--- src/rtl/muldiv_unit_if.sv ---
// Handshake/operand bundle between the EX stage and the multiply/divide unit.
interface muldiv_unit_if #(
    parameter int unsigned XLEN = 32
);
    logic            valid_i;
    logic [2:0]      op_i;
    logic [XLEN-1:0] a_i;
    logic [XLEN-1:0] b_i;
    logic            flush_i;
    logic            busy_o;
    logic            done_o;
    logic [XLEN-1:0] result_o;

    modport master (
        output valid_i, op_i, a_i, b_i, flush_i,
        input  busy_o, done_o, result_o
    );

    modport slave (
        input  valid_i, op_i, a_i, b_i, flush_i,
        output busy_o, done_o, result_o
    );
endinterface

--- src/rtl/muldiv_unit.sv ---
// RV32M multiply/divide unit: fixed-latency multiply and radix-2 restoring divide,
// reporting the result in a DONE state that holds until the next accept, flush or reset.
module muldiv_unit #(
    parameter int unsigned XLEN       = 32,
    parameter int unsigned MUL_CYCLES = 4,
    parameter int unsigned DIV_CYCLES = 34
) (
    input logic          clk,
    input logic          start,
    muldiv_unit_if.slave bus
);
    localparam int unsigned   CW       = 6;
    localparam int unsigned   PW       = 2 * XLEN + 2;
    localparam logic [CW-1:0] MUL_LOAD = CW'(MUL_CYCLES - 1);
    localparam logic [CW-1:0] DIV_LOAD = CW'(DIV_CYCLES - 1);
    localparam logic [CW-1:0] ITER_LO  = CW'(DIV_CYCLES - XLEN);

    typedef enum logic [1:0] {IDLE, BUSY, DONE} state_e;

    state_e          state_q, state_d;
    logic [CW-1:0]   cnt_q, cnt_d;
    logic [2:0]      op_q, op_d;
    logic [XLEN-1:0] a_q, a_d;
    logic [XLEN-1:0] b_q, b_d;
    logic [XLEN-1:0] dq_q, dq_d;
    logic [XLEN-1:0] rem_q, rem_d;
    logic [XLEN-1:0] dvs_q, dvs_d;
    logic [XLEN-1:0] result_q, result_d;

    logic            accept;
    logic            div_step;
    logic [XLEN:0]   rem_sh;
    logic [XLEN+1:0] diff;
    logic            ge;
    logic            in_sgn;
    logic [XLEN-1:0] a_mag_in, b_mag_in;
    logic            a_sgn, b_sgn;
    logic [PW-1:0]   a_sx, b_sx, prod;
    logic [XLEN-1:0] mul_res;
    logic            d_sgn, a_neg, b_neg;
    logic [XLEN-1:0] quo, rmd, div_res;

    assign accept   = (state_q != BUSY) && bus.valid_i && !bus.flush_i;
    // Iterations occupy the first XLEN busy cycles; the rest of the window just holds.
    assign div_step = (state_q == BUSY) && op_q[2] && (cnt_q >= ITER_LO);

    assign in_sgn   = ~bus.op_i[0];
    assign a_mag_in = (in_sgn && bus.a_i[XLEN-1]) ? -bus.a_i : bus.a_i;
    assign b_mag_in = (in_sgn && bus.b_i[XLEN-1]) ? -bus.b_i : bus.b_i;

    assign rem_sh = {rem_q, dq_q[XLEN-1]};
    assign diff   = {1'b0, rem_sh} - {2'b00, dvs_q};
    assign ge     = ~diff[XLEN+1];

    assign a_sgn   = op_q[0] ^ op_q[1];
    assign b_sgn   = (op_q[1:0] == 2'b01);
    assign a_sx    = {{(XLEN+2){a_sgn & a_q[XLEN-1]}}, a_q};
    assign b_sx    = {{(XLEN+2){b_sgn & b_q[XLEN-1]}}, b_q};
    assign prod    = a_sx * b_sx;
    assign mul_res = (op_q[1:0] == 2'b00) ? prod[XLEN-1:0] : XLEN'(prod >> XLEN);

    assign d_sgn = ~op_q[0];
    assign a_neg = d_sgn & a_q[XLEN-1];
    assign b_neg = d_sgn & b_q[XLEN-1];

    // Zero divisor bypasses the sign fixup so signed and unsigned agree.
    always_comb begin
        if (b_q == '0) begin
            quo = '1;
            rmd = a_q;
        end else begin
            quo = (a_neg ^ b_neg) ? -dq_q : dq_q;
            rmd = a_neg ? -rem_q : rem_q;
        end
        div_res = op_q[1] ? rmd : quo;
    end

    always_ff @(posedge clk or negedge start) begin
        if (!start) begin
            state_q <= IDLE;
        end else begin
            state_q <= state_d;
        end
    end

    always_comb begin
        state_d = state_q;
        if (bus.flush_i) begin
            state_d = IDLE;
        end else begin
            unique case (state_q)
                IDLE, DONE: if (bus.valid_i) state_d = BUSY;
                BUSY:       if (cnt_q == '0) state_d = DONE;
                default:    state_d = IDLE;
            endcase
        end
    end

    always_comb begin
        bus.busy_o   = (state_q == BUSY);
        bus.done_o   = (state_q == DONE);
        bus.result_o = result_q;
    end

    always_comb begin
        cnt_d    = cnt_q;
        op_d     = op_q;
        a_d      = a_q;
        b_d      = b_q;
        dq_d     = dq_q;
        rem_d    = rem_q;
        dvs_d    = dvs_q;
        result_d = result_q;
        if (bus.flush_i) begin
            cnt_d = '0;
        end else if (accept) begin
            cnt_d = bus.op_i[2] ? DIV_LOAD : MUL_LOAD;
            op_d  = bus.op_i;
            a_d   = bus.a_i;
            b_d   = bus.b_i;
            dq_d  = a_mag_in;
            dvs_d = b_mag_in;
            rem_d = '0;
        end else if (state_q == BUSY) begin
            if (cnt_q != '0) begin
                cnt_d = cnt_q - CW'(1);
            end else begin
                result_d = op_q[2] ? div_res : mul_res;
            end
            if (div_step) begin
                rem_d = ge ? XLEN'(diff) : rem_sh[XLEN-1:0];
                dq_d  = {dq_q[XLEN-2:0], ge};
            end
        end
    end

    always_ff @(posedge clk or negedge start) begin
        if (!start) begin
            cnt_q    <= '0;
            op_q     <= '0;
            a_q      <= '0;
            b_q      <= '0;
            dq_q     <= '0;
            rem_q    <= '0;
            dvs_q    <= '0;
            result_q <= '0;
        end else begin
            cnt_q    <= cnt_d;
            op_q     <= op_d;
            a_q      <= a_d;
            b_q      <= b_d;
            dq_q     <= dq_d;
            rem_q    <= rem_d;
            dvs_q    <= dvs_d;
            result_q <= result_d;
        end
    end
endmodule

--- src/flat_wrapper.sv ---
// flat-port wrapper written by rule: the top's interface ports become plain ports
module muldiv_unit_flat 
#(
    parameter int unsigned XLEN       = 32,
    parameter int unsigned MUL_CYCLES = 4,
    parameter int unsigned DIV_CYCLES = 34
)
  (clk, start, bus_valid_i, bus_op_i, bus_a_i, bus_b_i, bus_flush_i, bus_busy_o, bus_done_o, bus_result_o);
  muldiv_unit_if #(.XLEN(XLEN)) bus_i ();
  input logic clk;
  input logic start;
  input wire logic [$bits(bus_i.valid_i)-1:0] bus_valid_i;
  input wire logic [$bits(bus_i.op_i)-1:0] bus_op_i;
  input wire logic [$bits(bus_i.a_i)-1:0] bus_a_i;
  input wire logic [$bits(bus_i.b_i)-1:0] bus_b_i;
  input wire logic [$bits(bus_i.flush_i)-1:0] bus_flush_i;
  output wire logic [$bits(bus_i.busy_o)-1:0] bus_busy_o;
  output wire logic [$bits(bus_i.done_o)-1:0] bus_done_o;
  output wire logic [$bits(bus_i.result_o)-1:0] bus_result_o;
  assign bus_i.valid_i = bus_valid_i;
  assign bus_i.op_i = bus_op_i;
  assign bus_i.a_i = bus_a_i;
  assign bus_i.b_i = bus_b_i;
  assign bus_i.flush_i = bus_flush_i;
  assign bus_busy_o = bus_i.busy_o;
  assign bus_done_o = bus_i.done_o;
  assign bus_result_o = bus_i.result_o;
  muldiv_unit #(.XLEN(XLEN), .MUL_CYCLES(MUL_CYCLES), .DIV_CYCLES(DIV_CYCLES)) u_core (.clk(clk), .start(start), .bus(bus_i));
endmodule
--- config.mk ---
export PLATFORM = asap7
export DESIGN_NAME = muldiv_unit_flat
export DESIGN_NICKNAME = d
export VERILOG_FILES = /design/src/rtl/muldiv_unit_if.sv /design/src/rtl/muldiv_unit.sv /design/src/flat_wrapper.sv
export SDC_FILE = /design/constraint.sdc
export NUM_CORES = 2
export LEC_CHECK = 0
export ABC_CLOCK_PERIOD_IN_PS = 1205
export BUFFER_PORTS_ARGS = -buffer_cell BUFx2_ASAP7_75t_R
export CAP_MARGIN = 20
export CORE_UTILIZATION = 60
export CORNER = BC
export DETAILED_ROUTE_END_ITERATION = 7
export PLACE_DENSITY = 0.85
export SYNTH_ARGS = -nofsm -noshare
export SYNTH_HDL_FRONTEND = slang
export SYNTH_SLANG_ARGS = --single-unit
export TNS_END_PERCENT = 10
--- constraint.sdc ---
# times in ps, capacitances in fF
create_clock -name clk -period 1205 [get_ports clk]
set_clock_uncertainty 5 [all_clocks]
set_input_delay 120.5 -clock clk [delete_from_list [all_inputs] [get_ports clk]]
set_output_delay 120.5 -clock clk [all_outputs]
set_load 1 [all_outputs]
== Word level (Yosys, flattened, before mapping) ==
Cells that the tools add are included.

* Bits in registers: 203
* Output and inout port bits: 34
* Word-level logic and storage cells: 82

* Add/subtract/negate cells: 6
* $mul: 1
* Order comparisons: 1
* Equality and inequality tests: 6
* Multiplexer cells: 25
* Bitwise logic cells: 12
* Reductions and logical operators: 22

{| class="wikitable"
|+ Operator list
! operator !! number
|-
| 32-bit two-way mux || 16
|-
| 32-bit negation || 4
|-
| 33-bit by 33-bit multiplier with 64-bit output || 1
|-
| 33-bit by 32-bit subtractor with 34-bit output || 1
|-
| 32-bit logical NOT || 1
|-
| 6-bit two-way mux || 5
|-
| 6-bit by 2-bit >= comparator with 1-bit output (second input constant) || 1
|-
| 1-bit logical AND || 6
|-
| 6-bit logical NOT || 1
|-
| 2-bit two-way mux || 3
|-
| 1-bit NOT || 6
|-
| 2-bit AND reduction || 3
|-
| 3-bit nonzero test || 2
|-
| 6-bit nonzero test || 1
|-
| 6-bit by 1-bit subtractor with 6-bit output (second input constant) || 1
|-
| 1-bit bitwise AND || 4
|-
| 2-bit by 1-bit equality test with 1-bit output (second input constant) || 2
|-
| 2-bit logical NOT || 2
|-
| 2-bit case mux with 2 select lines || 1
|-
| 4-bit AND reduction || 1
|-
| 2-bit nonzero test || 2
|-
| 3-bit by 2-bit != test with 1-bit output (second input constant) || 1
|-
| 3-bit != test (second input constant) || 1
|-
| 3-bit AND reduction || 1
|-
| 5 further kinds || 6
|}

== Longest topological paths before layout ==
* Depth in word-level cells: 7
* Gate-level depth with buffers: 38

== Worst setup path before layout ==
OpenSTA, ideal clock, no wires.

* Path type: register to register
* Start: register u_core.op_q[1]
* End: register u_core.result_q[27], in the netlist u_core.bus.result_o[27]
* Library setup time: 15.4 ps
* Data arrival time: 877.1 ps
* Data required time: 1184.6 ps
* Path slack: 307.5 ps
* Stages on the path, launching flop included: 33
* Buffers on the path: 4
* Period minus slack after synthesis: 897.5 ps
* Path through: DFFASRHQNx1 > BUFx2 > XNOR2x2 > OR2x2 > BUFx2 > BUFx2 > BUFx2 > OA21x2 > OA222x2 > FAx1 > INVx1 > AOI22x1 > AO21x1 > XNOR2x2 > XNOR2x2 > INVx1 > FAx1 > INVx1 > FAx1 > INVx1 > FAx1 > INVx1 > FAx1 > XOR2x2 > NAND2x1 > OR3x1 > OA21x2 > OA21x2 > OA21x2 > OA21x2 > XOR2x2 > AO21x1 > AOI22x1

* Word-level cells in the longest chain between the ends: 5

{| class="wikitable"
|+ Ends and longest elaborated chain
! element !! RTL line !! text
|-
| start, declared || muldiv_unit.sv:22 || <nowiki>logic [2:0] op_q, op_d;</nowiki>
|-
| start signal, assigned || muldiv_unit.sv:149 || <nowiki>op_q <= op_d;</nowiki>
|-
| 2-bit by 1-bit equality test with 1-bit output / 1-bit bitwise XOR (equally long branches) || muldiv_unit.sv:56, muldiv_unit.sv:55 ||
|-
| 1-bit bitwise AND (on tied branches) || muldiv_unit.sv:58, muldiv_unit.sv:57 ||
|-
| 33-bit by 33-bit multiplier with 64-bit output || muldiv_unit.sv:59 || <nowiki>assign prod = a_sx * b_sx;</nowiki>
|-
| 32-bit two-way mux || muldiv_unit.sv:60 || <nowiki>assign mul_res = (op_q[1:0] == 2'b00) ? prod[XLEN-1:0] : XLEN'(prod >> XLEN);</nowiki>
|-
| 32-bit two-way mux (*) || muldiv_unit.sv:128 || <nowiki>result_d = op_q[2] ? div_res : mul_res;</nowiki>
|-
| end signal, assigned || muldiv_unit.sv:155 || <nowiki>result_q <= result_d;</nowiki>
|-
| end, declared || muldiv_unit.sv:28 || <nowiki>logic [XLEN-1:0] result_q, result_d;</nowiki>
|}

Mark *: on every way between the ends. The rest lies on a longest branch, timed or not.
A chain may end at the register's enable or synchronous reset.

== Worst setup path after layout ==
* Start: register u_core.a_q[31]
* End: register u_core.result_q[27], in the netlist u_core.bus.result_o[27]

* Word-level cells in the longest chain between the ends: 6

{| class="wikitable"
|+ Ends and longest elaborated chain
! element !! RTL line !! text
|-
| start, declared || muldiv_unit.sv:23 || <nowiki>logic [XLEN-1:0] a_q, a_d;</nowiki>
|-
| start signal, assigned || muldiv_unit.sv:141 || <nowiki>a_q <= '0;</nowiki>
|-
| start signal, assigned || muldiv_unit.sv:150 || <nowiki>a_q <= a_d;</nowiki>
|-
| branches (longest 5 deep; another with 33-bit by 33-bit multiplier with 64-bit output) || n/a ||
|-
| 32-bit two-way mux (*) || muldiv_unit.sv:128 ||
|}

Mark *: on every way between the ends.

==> metrics.cfg <==
[worst_setup_path]
r2r_setup_slack_ps=203
cp.arrival_ps=1044
worst_path_max_delay_cell=DFFASRHQNx1
critPathMaxFanout=29
cpPeakStageDelay_ps=101
cp-end-kind=flop
criticalPathCategory=reg -> reg
cp.required_ps=1247
r2r_end=u_core.bus.result_o[27]$_DFFE_PN0P_
reg2reg_depth=27
crit_family=adder cells
cpMostUsedCell=OA21x2
start_kind=flop
path_buf_inv=6
r2r-start=u_core.a_q[31]$_DFFE_PN0P_

[synth]
yosysSeqAreaShare_pct=9.88
netlist_area_um2=775
syn_area_per_cell_um2=0.109
async_flop_share_pct=100
yosys_warnings=1
ys.flop_type=DFFASRHQNx1
synth-seq-cells=202
netlist-cell-type-count=44
synthCells=7115

[die]
fp-row-count=132
dieArea_um2=1440
die_w_um=37.9
core_area_um2=1280
ios=105
die_h_um=37.9
start_util_pct=60.6

[global_routing]
grt_pass1_wl_mm=29.9
grt_pass1_vias=55100
grt_use_total_pct=16.4
grt_overflow=0
grt_max_degree=124

[routing]
route.m4.wl_mm=3.70
routed_wl_mm=19.6
via_per_inst=7.68
routedWlPerCell_um=2.63
wl_m2_mm=4.75
drc=0
dr_total_vias=57300
wl_m3_mm=10.1
postRouteAntennaNets=0
drtIter0Drc=1761
firstDrtPassIters=5

[sta]
final.setup.tns_ps=0
rsz0062_at_grt=false
timing_worst_slew_pin_value_ps=278
fin_crit_sh_pct=83.1
setup_viol=0
max_freq_ghz=0.998
hold_violations=0
drv_slew=0
period_needed_ps=1002
slew_headroom_pct=13.1

[finish]
num-fill-cells=5998
n_antenna_cell=0
area_growth_pct=1.46
nets=8212
drive_gt1_share_pct=22.7

[clock_network]
clock-root-buffer=BUFx8
clockBufferDepth=3
cts_buffers=14
clkTransAtPathRegs_ps=14
htreeDepth=1
clock-sinks=202
cts_tree=built
hold_buffers=0
ctsResizeCount=0
clock_latency_ps=69
postCtsSetupBuffers=0

[worst_hold_path]
hold_start=u_core.bus.result_o[1]$_DFFE_PN0P_
min_path_type=reg -> reg
min_to=u_core.bus.result_o[1]$_DFFE_PN0P_
whs_path_depth=1

[placement]
port_buffers=104
place_congestion=0.686
dpl.hpwl_mm=15.9

[run_status]
outcome=finished, final reports clean

[run]
max_cap_viol_count=0

[worst max-delay path by stage]
stage | cells past startpoint | slack, ps | from | endpoint
floorplan | 32 | 308 | u_core.op_q[1]$_DFFE_PN0P_ | u_core.bus.result_o[27]$_DFFE_PN0P_
global placement | 27 | 232 | u_core.a_q[31]$_DFFE_PN0P_ | u_core.bus.result_o[27]$_DFFE_PN0P_
detailed placement | 27 | 218 | u_core.a_q[31]$_DFFE_PN0P_ | u_core.bus.result_o[27]$_DFFE_PN0P_
CTS | 27 | 214 | u_core.a_q[31]$_DFFE_PN0P_ | u_core.bus.result_o[27]$_DFFE_PN0P_
global route | 27 | 177 | u_core.a_q[31]$_DFFE_PN0P_ | u_core.bus.result_o[27]$_DFFE_PN0P_
finish | 27 | 203 | u_core.a_q[31]$_DFFE_PN0P_ | u_core.bus.result_o[27]$_DFFE_PN0P_
[metrics by stage]
step	area (um2)	hold slack, ps	instances	worst slack [ps]	utilization [%]
4_1_cts	785	33.8	7460	214	61.5
3_3_place_gp	780	33.8	7436	232	61.0
6_report	786	33.5	7462	203	61.5
2_1_floorplan	784	31.9	7316	308	-
5_1_grt	786	35.7	7462	177	61.5
3_5_place_dp	780	33.6	7436	218	61.0
[routing by layer]
metal | global-route usage [%] | up-vias | share of wire [%]
M1 | - | 18600 | -
M2 | 33.8 | 31900 | 24
M3 | 35.4 | 6094 | 52
M4 | 5.88 | 703 | 19
M5 | 4.69 | 28 | 5.0
M6 | 0.128 | 4 | 0.22
M7 | 0.115 | - | 0.076
[final cells by class]
cell class                 count  area (um2)  area share (%)
timing repair buffer         195        16.7            2.12
tap                          331        9.65            1.23
tie                          202        8.84            1.12
clock inverter                 9        1.20           0.152
inverter                    1950        85.3            10.9
sequential                   202        76.6            9.74
multi-input combinational   4558         584            74.2
clock buffer                  15        4.29           0.545
[synthesized netlist by cell type (22+ instances only)]
master	instances	area (um2)
AND4x1	25	2.55
OA211x2	79	9.21
AO32x1	24	2.80
AO22x1	33	4.33
MAJx2	127	16.7
DFFASRHQNx1	202	76.6
OR2x2	206	18.0
AND2x2	185	16.2
BUFx2	404	29.5
XNOR2x2	358	57.4
AOI21x1	47	5.48
OAI21x1	72	8.40
INVx1	1950	85.3
XOR2x2	202	32.4
NOR2x1	1059	92.6
AO21x1	311	27.2
OA21x2	179	18.3
OR3x1	119	10.4
AO33x2	22	3.21
NAND2x1	189	16.5
AND3x1	170	14.9
AO221x1	23	3.35
FAx1	1018	208
[cell families after synthesis]
logic type / count (synthesis) / share of synthesized area, %
buf+inv: 2354 / 14.8
simple gates: 2009 / 23.0
fa+ha+maj: 1145 / 29.0
compound gates: 843 / 11.7
xor+xnor: 561 / 11.6
flops: 202 / 9.88
other cells: 1 / 0.00565
[flip-flops by register name (all words and copies together), names as in the netlist]
register             count
u_core.rem_q            32
u_core.cnt_q             6
u_core.op_q              3
u_core.b_q              31
u_core.bus.result_o     32
u_core.state_q           2
u_core.dq_q             32
u_core.dvs_q            32
u_core.a_q              32
[layout by cell type (no fill, tap or decap), types with 7 or more instances in the layout]
cell         Yosys  layout
XNOR2x2        358     358
BUFx2          404     103
AO22x1          33      33
NAND2x1        189     189
OA22x2          11      11
AND2x2         185     185
DFFASRHQNx1    202     202
TIEHIx1          1     202
OA21x2         179     179
OA211x2         79      79
AO32x1          24      24
AO221x1         23      23
AO33x2          22      22
NAND3x1          7       7
BUFx6f           0      12
OR2x2          206     206
AOI211x1         7       7
AO21x1         311     311
AND5x1          16      16
OAI22x1         14      14
NOR2x1        1059    1059
OR4x1           11      11
MAJx2          127     127
AOI21x1         47      47
AND4x1          25      25
INVx1         1950    1950
AND3x1         170     168
FAx1          1018    1018
OAI21x1         72      72
BUFx16f          0      12
BUFx3            0      77
OR3x1          119     118
XOR2x2         202     202
Power is not shown: default switching activity piles up to over one toggle a cycle in this logic, so the estimate is an artifact.
